<file path="config.mk">
export PLATFORM = asap7
export DESIGN_NAME = lc3_mem_arbiter
export DESIGN_NICKNAME = d
export VERILOG_FILES = /design/src/rtl/lc3_mem_arbiter.sv
export SDC_FILE = /design/constraint.sdc
export NUM_CORES = 1
export LEC_CHECK = 0
export ABC_AREA = 1
export BUFFER_PORTS_ARGS = -buffer_cell BUFx2_ASAP7_75t_R
export CELL_PAD_IN_SITES_DETAIL_PLACEMENT = 0
export CELL_PAD_IN_SITES_GLOBAL_PLACEMENT = 1
export CORE_MARGIN = 1.2
export CORE_UTILIZATION = 38
export CORNER = TC
export DETAILED_ROUTE_END_ITERATION = 10
export PLACE_DENSITY_LB_ADDON = 0.1
export RECOVER_POWER = 25
export SETUP_SLACK_MARGIN = 20.0
export SYNTH_ARGS = -nofsm -noshare
export SYNTH_HDL_FRONTEND = slang
export SYNTH_SLANG_ARGS = --single-unit
</file>
<file path="constraint.sdc">
# times in ps, capacitances in fF
create_clock -name clk -period 330 [get_ports clk]
set_input_delay 33 -clock clk [delete_from_list [all_inputs] [get_ports clk]]
set_output_delay 33 -clock clk [all_outputs]
set_load 10 [all_outputs]
</file>
<file path="src/rtl/lc3_mem_arbiter.sv">
// Serialises the split instruction/data memory ports onto one physical port.
// Define LC3_MEM_ARB_RR_EN for round-robin arbitration (default: data priority).
module lc3_mem_arbiter #(
    parameter int DATA_WIDTH     = 16,
    parameter int ADDR_WIDTH     = 16,
    parameter int BE_WIDTH       = 2,
    parameter int TIMEOUT_CYCLES = 255
) (
    input  logic                  clk,
    input  logic                  rst_n,

    input  logic                  inst_mem_read,
    input  logic                  inst_mem_write,
    input  logic [BE_WIDTH-1:0]   inst_mem_byte_enable,
    input  logic [ADDR_WIDTH-1:0] inst_mem_addr,
    input  logic [DATA_WIDTH-1:0] inst_mem_wdata,
    output logic [DATA_WIDTH-1:0] inst_mem_rdata,
    output logic                  inst_mem_resp,

    input  logic                  data_mem_read,
    input  logic                  data_mem_write,
    input  logic [BE_WIDTH-1:0]   data_mem_byte_enable,
    input  logic [ADDR_WIDTH-1:0] data_mem_addr,
    input  logic [DATA_WIDTH-1:0] data_mem_wdata,
    output logic [DATA_WIDTH-1:0] data_mem_rdata,
    output logic                  data_mem_resp,

    output logic                  pmem_read,
    output logic                  pmem_write,
    output logic [BE_WIDTH-1:0]   pmem_byte_enable,
    output logic [ADDR_WIDTH-1:0] pmem_addr,
    output logic [DATA_WIDTH-1:0] pmem_wdata,
    input  logic [DATA_WIDTH-1:0] pmem_rdata,
    input  logic                  pmem_resp,

    output logic                  timeout_err
);

    localparam int CNT_W = (TIMEOUT_CYCLES > 1) ? $clog2(TIMEOUT_CYCLES + 1) : 1;
    localparam logic [CNT_W-1:0] CNT_MAX = CNT_W'(TIMEOUT_CYCLES);
    localparam logic [CNT_W-1:0] CNT_PRE = CNT_W'(TIMEOUT_CYCLES - 1);

    typedef enum logic [1:0] {
        IDLE   = 2'd0,
        BUSY_I = 2'd1,
        BUSY_D = 2'd2
    } state_t;

    state_t                state_q, state_d;
    logic                  wr_q, wr_d;
    logic [ADDR_WIDTH-1:0] addr_q, addr_d;
    logic [DATA_WIDTH-1:0] wdata_q, wdata_d;
    logic [BE_WIDTH-1:0]   be_q, be_d;
    logic [DATA_WIDTH-1:0] inst_rdata_q, inst_rdata_d;
    logic [DATA_WIDTH-1:0] data_rdata_q, data_rdata_d;
    logic [CNT_W-1:0]      cnt_q, cnt_d;
    logic                  tmo_q, tmo_d;
`ifdef LC3_MEM_ARB_RR_EN
    logic                  rr_q, rr_d;
`endif

    logic inst_req;
    logic data_req;
    logic grant_data;
    logic busy;

    assign inst_req = inst_mem_read | inst_mem_write;
    assign data_req = data_mem_read | data_mem_write;
    assign busy     = (state_q != IDLE);

    // rr_q remembers the last winner (1 = data); the other port wins a tie.
    always_comb begin
        grant_data = data_req;
`ifdef LC3_MEM_ARB_RR_EN
        if (inst_req && data_req) begin
            grant_data = ~rr_q;
        end
`endif
    end

    always_comb begin
        state_d       = state_q;
        wr_d          = wr_q;
        addr_d        = addr_q;
        wdata_d       = wdata_q;
        be_d          = be_q;
        inst_rdata_d  = inst_rdata_q;
        data_rdata_d  = data_rdata_q;
        cnt_d         = cnt_q;
        tmo_d         = 1'b0;
        inst_mem_resp = 1'b0;
        data_mem_resp = 1'b0;
`ifdef LC3_MEM_ARB_RR_EN
        rr_d          = rr_q;
`endif

        unique case (state_q)
            IDLE: begin
                if (inst_req || data_req) begin
                    cnt_d = '0;
`ifdef LC3_MEM_ARB_RR_EN
                    rr_d  = grant_data;
`endif
                    if (grant_data) begin
                        state_d = BUSY_D;
                        wr_d    = data_mem_write;
                        addr_d  = data_mem_addr;
                        wdata_d = data_mem_wdata;
                        be_d    = data_mem_byte_enable;
                    end else begin
                        state_d = BUSY_I;
                        wr_d    = inst_mem_write;
                        addr_d  = inst_mem_addr;
                        wdata_d = inst_mem_wdata;
                        be_d    = inst_mem_byte_enable;
                    end
                end
            end
            BUSY_I, BUSY_D: begin
                if (pmem_resp) begin
                    state_d = IDLE;
                    if (state_q == BUSY_I) begin
                        inst_mem_resp = 1'b1;
                        inst_rdata_d  = pmem_rdata;
                    end else begin
                        data_mem_resp = 1'b1;
                        data_rdata_d  = pmem_rdata;
                    end
                end else if (TIMEOUT_CYCLES != 0 && cnt_q != CNT_MAX) begin
                    // Saturates at the limit so the error fires only once.
                    cnt_d = cnt_q + CNT_W'(1);
                    tmo_d = (cnt_q == CNT_PRE);
                end
            end
            default: begin
                state_d = IDLE;
            end
        endcase
    end

    always_ff @(posedge clk) begin
        if (!rst_n) begin
            state_q      <= IDLE;
            wr_q         <= 1'b0;
            addr_q       <= '0;
            wdata_q      <= '0;
            be_q         <= '0;
            inst_rdata_q <= '0;
            data_rdata_q <= '0;
            cnt_q        <= '0;
            tmo_q        <= 1'b0;
`ifdef LC3_MEM_ARB_RR_EN
            rr_q         <= 1'b0;
`endif
        end else begin
            state_q      <= state_d;
            wr_q         <= wr_d;
            addr_q       <= addr_d;
            wdata_q      <= wdata_d;
            be_q         <= be_d;
            inst_rdata_q <= inst_rdata_d;
            data_rdata_q <= data_rdata_d;
            cnt_q        <= cnt_d;
            tmo_q        <= tmo_d;
`ifdef LC3_MEM_ARB_RR_EN
            rr_q         <= rr_d;
`endif
        end
    end

    assign pmem_read        = busy & ~wr_q;
    assign pmem_write       = busy & wr_q;
    assign pmem_addr        = addr_q;
    assign pmem_wdata       = wdata_q;
    assign pmem_byte_enable = be_q;
    assign timeout_err      = tmo_q;

    // The granted port sees memory data in the resp cycle itself.
    assign inst_mem_rdata = inst_mem_resp ? pmem_rdata : inst_rdata_q;
    assign data_mem_rdata = data_mem_resp ? pmem_rdata : data_rdata_q;

endmodule

</file>
==> flow_summary.json, run 1 <==
{
  "setup-violations-final": 0,
  "cap_violations": 0,
  "p_per_area_nw_per_um2": 9810,
  "die_y_microns": 14.5,
  "grt_overflow": 0,
  "async_flop_share_pct": 0,
  "fill_cells": 768,
  "cts_max_level": 3,
  "synth.distinct_cells": 25,
  "track_usage_pct": 8.24,
  "fp.dieW_microns": 14.5,
  "period_minus_slack_ps": 312,
  "synth_nets": 518,
  "cts_root_buffer": "BUFx4",
  "p_leak_nw": 77.6,
  "post-route-period-util_pct": 94.6,
  "crit_path_start_kind": "register",
  "critPathMaxFanout": 8,
  "start_util_pct": 38.8,
  "grt_max_degree": 37,
  "final_net_count": 760,
  "ys.flop_type": "DFFHQNx1",
  "relSlewSlack_pct": 70.5,
  "rsz0062_at_grt": "true",
  "portBuffers": 161,
  "hold_viol_final": 0,
  "status": "completed",
  "worst_slew_pin_slew_ps": 94.5,
  "final_layout_size_suffix_gt1_share_pct": 49.3,
  "fmax_mhz": 3200,
  "dieArea_sq_um": 209,
  "wl_microns": 1380,
  "syn_inst": 427,
  "crit_buf_inv": 3,
  "grt_pass1_vias": 4632,
  "dpl_cell_area_sq_um": 68.9,
  "netlist_area_sq_um": 55.3,
  "final_cell_mix": "BUFx2, INVx1, DFFHQNx1",
  "finalMaxSlewViolations": 0,
  "ys_ff_latch": 78,
  "max_stage_delay_ps": 58,
  "top_usage_layer": "M2",
  "grt_use_m4_pct": 4.40,
  "m3_usage_pct": 15.3,
  "cpMostUsedCell": "BUFx6f",
  "crit_slowest_cell": "DFFHQNx1",
  "clockBufferDepth": 2,
  "cts_tree": "done",
  "gr-usage-m2_pct": 16.5,
  "num_rows": 44,
  "drt-pass1-iter-count": 3,
  "avgRoutedWirePerCell_microns": 1.81,
  "core_sq_um": 142,
  "cpLargestDelayFamily": "buffers and inverters",
  "ant_nets": 0,
  "crit_chain": "BUFx2, NAND2x2, NOR2x2, BUFx6f, NOR2x1, AO21x1, BUFx6f",
  "pin_count": 162,
  "post-route-drc-count": 0,
  "clk_latency_ps": 64,
  "synth.avg_cell_area_sq_um": 0.129,
  "worstSetupEndpointType": "primary output",
  "ys_warn_count": 1,
  "cp.required_ps": 297,
  "cts_buffers": 9,
  "grt_pass1_wl_microns": 2200,
  "vdd_ir_drop_max_mv": 2.44,
  "area_delta_synth_final_pct": 46.6,
  "hold_path.class": "in2reg",
  "final_cell_area_sq_um": 81.1,
  "fin_tns_setup_ps": 0,
  "avgViaCountPerCell": 5.94,
  "setup.worst_path.class": "reg2out",
  "critPathArrivalTime_ps": 279,
  "clk_pin_slew_worst_paths_ps": 26,
  "dp_hpwl_microns": 940,
  "drt_iter0_drc": 70,
  "clock-skew-final_ps": 3.75,
  "gp_congestion": 0.554,
  "clock-sinks": 78,
  "vias": 4529,
  "mostFrequentLayoutCell": "BUFx2",
  "yosysSeqAreaShare_pct": 41.1,
  "antennaDiodeCount": 0
}
-- cell families (layout without fill, tap and decap cells) --
logic type                after synthesis  in the layout  synth area share (%)
DFF                                    78             78                  41.1
buffers and inverters                 112            359                  10.4
and+or+nand+nor                       114            114                  18.8
AOI/OAI and AO/OA                     121            121                  29.1
xor gates and xnor gates                2              2                 0.580
-- registers in the layout (all words and copies together), names as in the netlist, 2 cells and up --
signal	flops
cnt_q	8
data_rdata_q	16
state_q	2
pmem_wdata	16
pmem_addr	16
pmem_byte_enable	2
inst_rdata_q	16
-- Yosys cell counts, drive strengths merged, types with 4 or more instances --
cell,n,area (sq um)
INV,87,3.83
AND2,36,3.15
AND3,4,0.350
DFFHQN,78,22.7
AO21,35,3.06
NAND2,18,1.69
AOI221,34,6.94
OA21,4,0.408
OAI21,38,4.43
BUF,25,1.94
NOR2,50,4.49
AOI21,8,0.933
-- tightest hold or removal path, delay by kind of cell --
family	cells	cell delay [ps]
buffers and inverters	2	34
AO/OA/AOI/OAI	2	20
-- per-stage QoR --
step / setup WS [ps] / cells / total power, mW / hold WS [ps] / utilization, %
2_1_floorplan: 22.1 / 427 / 0.496 / 41.6 / -
3_3_place_gp: 63.8 / 661 / 0.554 / 59.4 / 48.4
3_5_place_dp: 58.7 / 661 / 0.554 / 59.4 / 48.4
4_1_cts: 20.1 / 754 / 0.797 / 3.21 / 56.1
5_1_grt: 6.84 / 762 / 0.821 / 0.438 / 56.9
6_report: 17.9 / 762 / 0.795 / 5.49 / 56.9
-- power breakdown --
group	internal, mW	leakage [nW]	total [mW]	switching [mW]
registers	0.306	17.5	0.320	0.0137
logic	0.0966	57.4	0.262	0.166
clock network	0.105	2.71	0.213	0.108
total	0.507	77.6	0.795	0.288
-- worst paths after layout --
kind | from | end | slack, ps | depth (start not counted)
worst max-delay path | state_q[1]$_SDFFE_PN0P_ | inst_mem_rdata[15] | 18 | 7
worst min-delay path | data_mem_byte_enable[1] | pmem_byte_enable[1]$_SDFFE_PN0P_ | 5 | 4
worst max register to register | state_q[1]$_SDFFE_PN0P_ | pmem_wdata[15]$_SDFFE_PN0P_ | 46 | 8
worst min register to register | cnt_q[5]$_SDFFE_PN0P_ | cnt_q[5]$_SDFFE_PN0P_ | 69 | 3
-- layout make-up --
cell class	count	area, sq um	share of cell area (%)
timing repair buffer	256	22.3	27.5
inverter	87	3.85	4.75
multi-input combinational	237	27.4	33.7
tap	88	2.57	3.17
clock inverter	4	0.598	0.738
sequential	78	22.7	28.1
clock buffer	12	1.68	2.07
-- metal layers --
layer / up-vias / wire [microns]
M5: 0 / 95
M3: 264 / 612
M7: - / 0
M1: 1857 / -
M2: 2319 / 521
M6: 0 / 0
M4: 89 / 148
-- timing repair --
| action | CTS | global route |
|---|---|---|
| setup buffers | 4 | 8 |
| hold buffers | 69 | 0 |
| hold endpoints to repair | 35 | 0 |
| resized for setup | 110 | 10 |
| cloned | 4 | 0 |
| setup endpoints to repair | 33 | 32 |
| pin swaps | 2 | 0 |
(Power assumes the default switching activity.)
==> run 2: changes to the inputs <==
BUFFER_PORTS_ARGS = default   (was -buffer_cell BUFx2_ASAP7_75t_R)
CORE_UTILIZATION = 46   (was 38)
DONT_BUFFER_PORTS = 1   (was default)
==> run 2 against run 1 <==
Compared with the run above: count of clock-buffer cells in the layout unchanged; global-route usage increased by 0.66 points; die area decreased by 15%; non-clock buffer count decreased by 41; highest routed layer unchanged; cell area decreased by 5.7%.
==> flow_summary.json, run 2 (synthesized netlist as in run 1, its figures left out) <==
{
  "status": "completed",
  "p_total_mw": 0.728,
  "dp_hpwl_microns": 830,
  "p_per_area_nw_per_um2": 9520,
  "cts_root_buffer": "BUFx4",
  "antennaDiodeCount": 0,
  "critPathArrivalTime_ps": 283,
  "period_minus_slack_ps": 316,
  "cp.required_ps": 297,
  "ant_nets": 0,
  "avgViaCountPerCell": 6.33,
  "utilization_pct": 64.9,
  "worstSetupEndpointType": "primary output",
  "fmax_mhz": 3160,
  "clockBufferDepth": 2,
  "mostFrequentLayoutCell": "BUFx2",
  "rsz0062_at_grt": "true",
  "pin_count": 162,
  "wl_microns": 1380,
  "cap_violations": 0,
  "portBuffers": 0,
  "setup-violations-final": 0,
  "num_rows": 40,
  "m4_wirelength_microns": 154,
  "grt_overflow": 0,
  "finalMaxSlewViolations": 0,
  "setup.worst_path.class": "reg2out",
  "core_sq_um": 118,
  "avgRoutedWirePerCell_microns": 1.94,
  "gp_congestion": 0.565,
  "clk_latency_ps": 64,
  "grt_pass1_wl_microns": 2030,
  "cts_tree": "done",
  "hold_viol_final": 0,
  "worst_slew_pin_slew_ps": 127,
  "critPathMaxFanout": 6,
  "area_delta_synth_final_pct": 38.2,
  "cts_max_level": 3,
  "start_util_pct": 46.9,
  "crit_path_start_kind": "register",
  "hold_path.class": "in2reg",
  "clock-skew-final_ps": 5.70,
  "final_cell_mix": "BUFx2, INVx1, DFFHQNx1",
  "dieArea_sq_um": 179,
  "vias": 4494,
  "vdd_ir_drop_max_mv": 4.39,
  "post-route-drc-count": 0,
  "drt-m2-wl_microns": 507,
  "grt_pass1_vias": 4174,
  "clock-sinks": 78,
  "cts_buffers": 9,
  "post-route-period-util_pct": 95.9,
  "die_y_microns": 13.4,
  "drt-pass1-iter-count": 2,
  "p_leak_nw": 72.1,
  "final_net_count": 719,
  "drt_iter0_drc": 53,
  "clk_pin_slew_worst_paths_ps": 26,
  "final_layout_size_suffix_gt1_share_pct": 44.9,
  "fp.dieW_microns": 13.4,
  "track_usage_pct": 8.90,
  "relSlewSlack_pct": 60.2,
  "dr_wl_m3_microns": 627,
  "grt_max_degree": 59,
  "fin_tns_setup_ps": 0
}
-- run 2: through the flow --
stage / hold WS, ps / cell area (sq um) / worst slack [ps] / std cells
final: 3.31 / 76.4 / 13.5 / 710
after global placement: 41.7 / 59.9 / 53.0 / 520
after CTS: -11.5 / 72.1 / 18.4 / 655
after global routing: 0.0305 / 76.4 / 4.13 / 710
after floorplan: 41.6 / 55.3 / 22.1 / 427
after detailed placement: 42.5 / 59.9 / 48.0 / 520
-- run 2: where the power goes --
part	internal, mW	total [mW]	switching, mW
registers	0.307	0.321	0.0143
clock network	0.0715	0.162	0.0901
logic	0.0844	0.245	0.161
total	0.462	0.728	0.265
-- run 2: worst max-delay path, cell delays in order (launching register included) --
cell      delay (ps)
DFFHQNx1          61
BUFx2             26
AND3x4            32
BUFx10            28
NOR2x1            13
AO21x1            28
BUFx6f            25
-- run 2: timing repair --
item                                    in CTS  in global routing
hold buffers                               110                 49
setup buffers                                6                  6
cloned                                       6                  0
pin swaps                                    2                  2
endpoints found under the hold margin       72                 59
endpoints found under the setup margin      32                 46
-- run 2: final cells by class --
class	count	area (sq um)
Sequential cell	78	22.7
Clock buffer	12	1.31
Fill cell	587	41.4
Clock inverter	1	0.0729
Timing Repair Buffer	215	19.1
Inverter	87	3.85
Tap cell	80	2.33
Multi-Input combinational cell	237	27.1
-- run 2: final timing paths --
| kind | from | depth (start not counted) | slack, ps | end |
|---|---|---|---|---|
| worst max-delay path | state_q[0]$_SDFFE_PN0P_ | 6 | 14 | data_mem_rdata[13] |
| worst min-delay path | rst_n | 4 | 3 | pmem_byte_enable[0]$_SDFFE_PN0P_ |
| worst max register to register | state_q[0]$_SDFFE_PN0P_ | 7 | 27 | pmem_addr[1]$_SDFFE_PN0P_ |
| worst min register to register | cnt_q[5]$_SDFFE_PN0P_ | 3 | 68 | cnt_q[5]$_SDFFE_PN0P_ |
-- run 2: routing by layer --
layer	GRT usage (%)	vias up	share of wire, %
M1	-	1772	-
M2	18.5	2319	37
M3	16.4	315	46
M4	4.57	88	11
M5	4.57	0	6.3
M6	0	0	0
M7	0	-	0
==> run 3: changes to the inputs <==
HOLD_SLACK_MARGIN = 8.0   (was default)
SLEW_MARGIN = 20   (was default)
==> run 3 against run 2 <==
Compared with the run above: register-to-register slack improved by 2 ps; critical path depth unchanged; critical path type unchanged; combinational power increased by 2%; cell area increased by 0.97%; first-iteration DRC count decreased by 13%; highest routed layer unchanged; sequential power about the same; total power increased by 0.41%; die area unchanged; utilization increased by 0.63 points.
==> flow_summary.json, run 3 (synthesized netlist as in run 1, its figures left out) <==
{
  "cts_root_buffer": "BUFx4",
  "hold_viol_final": 0,
  "m4_wirelength_microns": 151,
  "timing.rr.start": "state_q[0]$_SDFFE_PN0P_",
  "relSlewSlack_pct": 60.2,
  "drt-m2-wl_microns": 512,
  "grt_overflow": 0,
  "p_leak_nw": 72.8,
  "crit_buf_inv": 3,
  "avgRoutedWirePerCell_microns": 1.92,
  "gp_congestion": 0.565,
  "critPathArrivalTime_ps": 280,
  "track_usage_pct": 8.85,
  "holdPathStages": 4,
  "final_layout_size_suffix_gt1_share_pct": 45.8,
  "dr_wl_m3_microns": 631,
  "min_delay_worst_endpoint": "pmem_wdata[13]$_SDFFE_PN0P_",
  "die_y_microns": 13.4,
  "start_util_pct": 46.9,
  "final_net_count": 729,
  "drt-pass1-iter-count": 3,
  "crit_slowest_cell": "DFFHQNx1",
  "clock-sinks": 78,
  "dieArea_sq_um": 179,
  "core_sq_um": 118,
  "cts_max_level": 3,
  "worstSetupEndpointType": "primary output",
  "dpl_cell_area_sq_um": 59.9,
  "setup-violations-final": 0,
  "hp-start": "inst_mem_wdata[13]",
  "ant_nets": 0,
  "mostFrequentLayoutCell": "BUFx2",
  "cts_buffers": 9,
  "p_per_area_nw_per_um2": 9470,
  "fp.dieW_microns": 13.4,
  "area_delta_synth_final_pct": 39.6,
  "cap_violations": 0,
  "setup.worst_path.class": "reg2out",
  "fmax_mhz": 3200,
  "critPathMaxFanout": 6,
  "regToRegEndpoint": "pmem_addr[1]$_SDFFE_PN0P_",
  "avgViaCountPerCell": 6.29,
  "cpLargestDelayFamily": "buffers and inverters",
  "post-route-drc-count": 0,
  "ff2ff_setup_slack_ps": 29,
  "cp.required_ps": 297,
  "drt_iter0_drc": 46,
  "hold_path.class": "in2reg",
  "final_cell_mix": "BUFx2, INVx1, DFFHQNx1",
  "crit_path_start_kind": "register",
  "grt_max_degree": 69,
  "reg2reg_depth": 7,
  "grt_pass1_vias": 4152,
  "clk_latency_ps": 63,
  "fill_cells": 584,
  "clk_pin_slew_worst_paths_ps": 24,
  "post-route-period-util_pct": 94.7,
  "multi_input_area_sq_um": 27.1,
  "final_cell_area_sq_um": 77.2,
  "portBuffers": 0,
  "max_stage_delay_ps": 61,
  "dp_hpwl_microns": 830,
  "wl_microns": 1380,
  "num_rows": 40,
  "vdd_ir_drop_max_mv": 4.39,
  "crit_chain": "BUFx3, AND3x4, BUFx10, NOR2x1, AO21x1, BUFx6f",
  "period_minus_slack_ps": 313,
  "worst_slew_pin_slew_ps": 127,
  "antennaDiodeCount": 0,
  "clock-skew-final_ps": 4.98,
  "seq_area_sq_um": 22.7,
  "clockBufferDepth": 2,
  "cts_tree": "done",
  "status": "completed",
  "vias": 4527,
  "rsz0062_at_grt": "true",
  "finalMaxSlewViolations": 0,
  "pin_count": 162,
  "grt_pass1_wl_microns": 2020,
  "fin_tns_setup_ps": 0
}
==> run 3: worst register-to-register path, delay by kind of cell, from the launching register on <==
family | cells | stage delay [ps]
simple gates | 2 | 59
flops | 1 | 61
compound gates | 1 | 45
buf+inv | 4 | 132
==> run 3: layer usage <==
metal	GRT usage [%]	up-vias	share of wire, %
M7	0	-	0
M6	0	0	0
M5	4.57	0	6.3
M4	4.68	88	11
M3	16.1	317	46
M2	18.5	2330	37
M1	-	1792	-
==> run 3: cell type report <==
| class | instances | share of cell area, % |
|---|---|---|
| Inverter | 87 | 4.99 |
| Multi-Input combinational cell | 237 | 35.1 |
| Sequential cell | 78 | 29.5 |
| Clock inverter | 1 | 0.0945 |
| Tap cell | 80 | 3.02 |
| Clock buffer | 12 | 1.70 |
| Timing Repair Buffer | 225 | 25.7 |
==> run 3: how the worst max path moves through the flow <==
stage                                        from                       endpoint  slack (ps)  cells after the start
final                     state_q[0]$_SDFFE_PN0P_              data_mem_rdata[0]          17                      6
after global routing      state_q[1]$_SDFFE_PN0P_              inst_mem_rdata[9]           6                      7
after CTS                 state_q[0]$_SDFFE_PN0P_             inst_mem_rdata[10]          18                      7
after detailed placement    cnt_q[0]$_SDFFE_PN0P_          cnt_q[7]$_SDFFE_PN0P_          48                      7
after global placement      cnt_q[0]$_SDFFE_PN0P_          cnt_q[7]$_SDFFE_PN0P_          53                      7
after floorplan           state_q[1]$_SDFFE_PN0P_  data_rdata_q[10]$_SDFFE_PN0P_          22                      6
==> run 3: timing repair <==
action / CTS / global route
gates cloned: 6 / 0
pin swaps: 2 / 2
hold buffers: 110 / 59
endpoints found under the setup margin: 32 / 46
setup buffers: 6 / 6
hold endpoints to repair: 78 / 59
==> run 3: metrics by stage <==
stage / setup WS, ps / power, mW / instances / hold WS, ps / utilization (%)
4_1_cts: 18.4 / 0.714 / 655 / -11.5 / 61.2
3_5_place_dp: 48.0 / 0.514 / 520 / 42.5 / 50.8
6_report: 17.4 / 0.731 / 720 / 9.42 / 65.5
5_1_grt: 6.49 / 0.751 / 720 / 8.14 / 65.5
2_1_floorplan: 22.1 / 0.496 / 427 / 41.6 / -
3_3_place_gp: 53.0 / 0.513 / 520 / 41.7 / 50.8
==> run 3: power breakdown <==
group	internal (mW)	total (mW)	switching, mW
combinational	0.0862	0.249	0.163
sequential	0.307	0.321	0.0141
clock	0.0715	0.161	0.0896
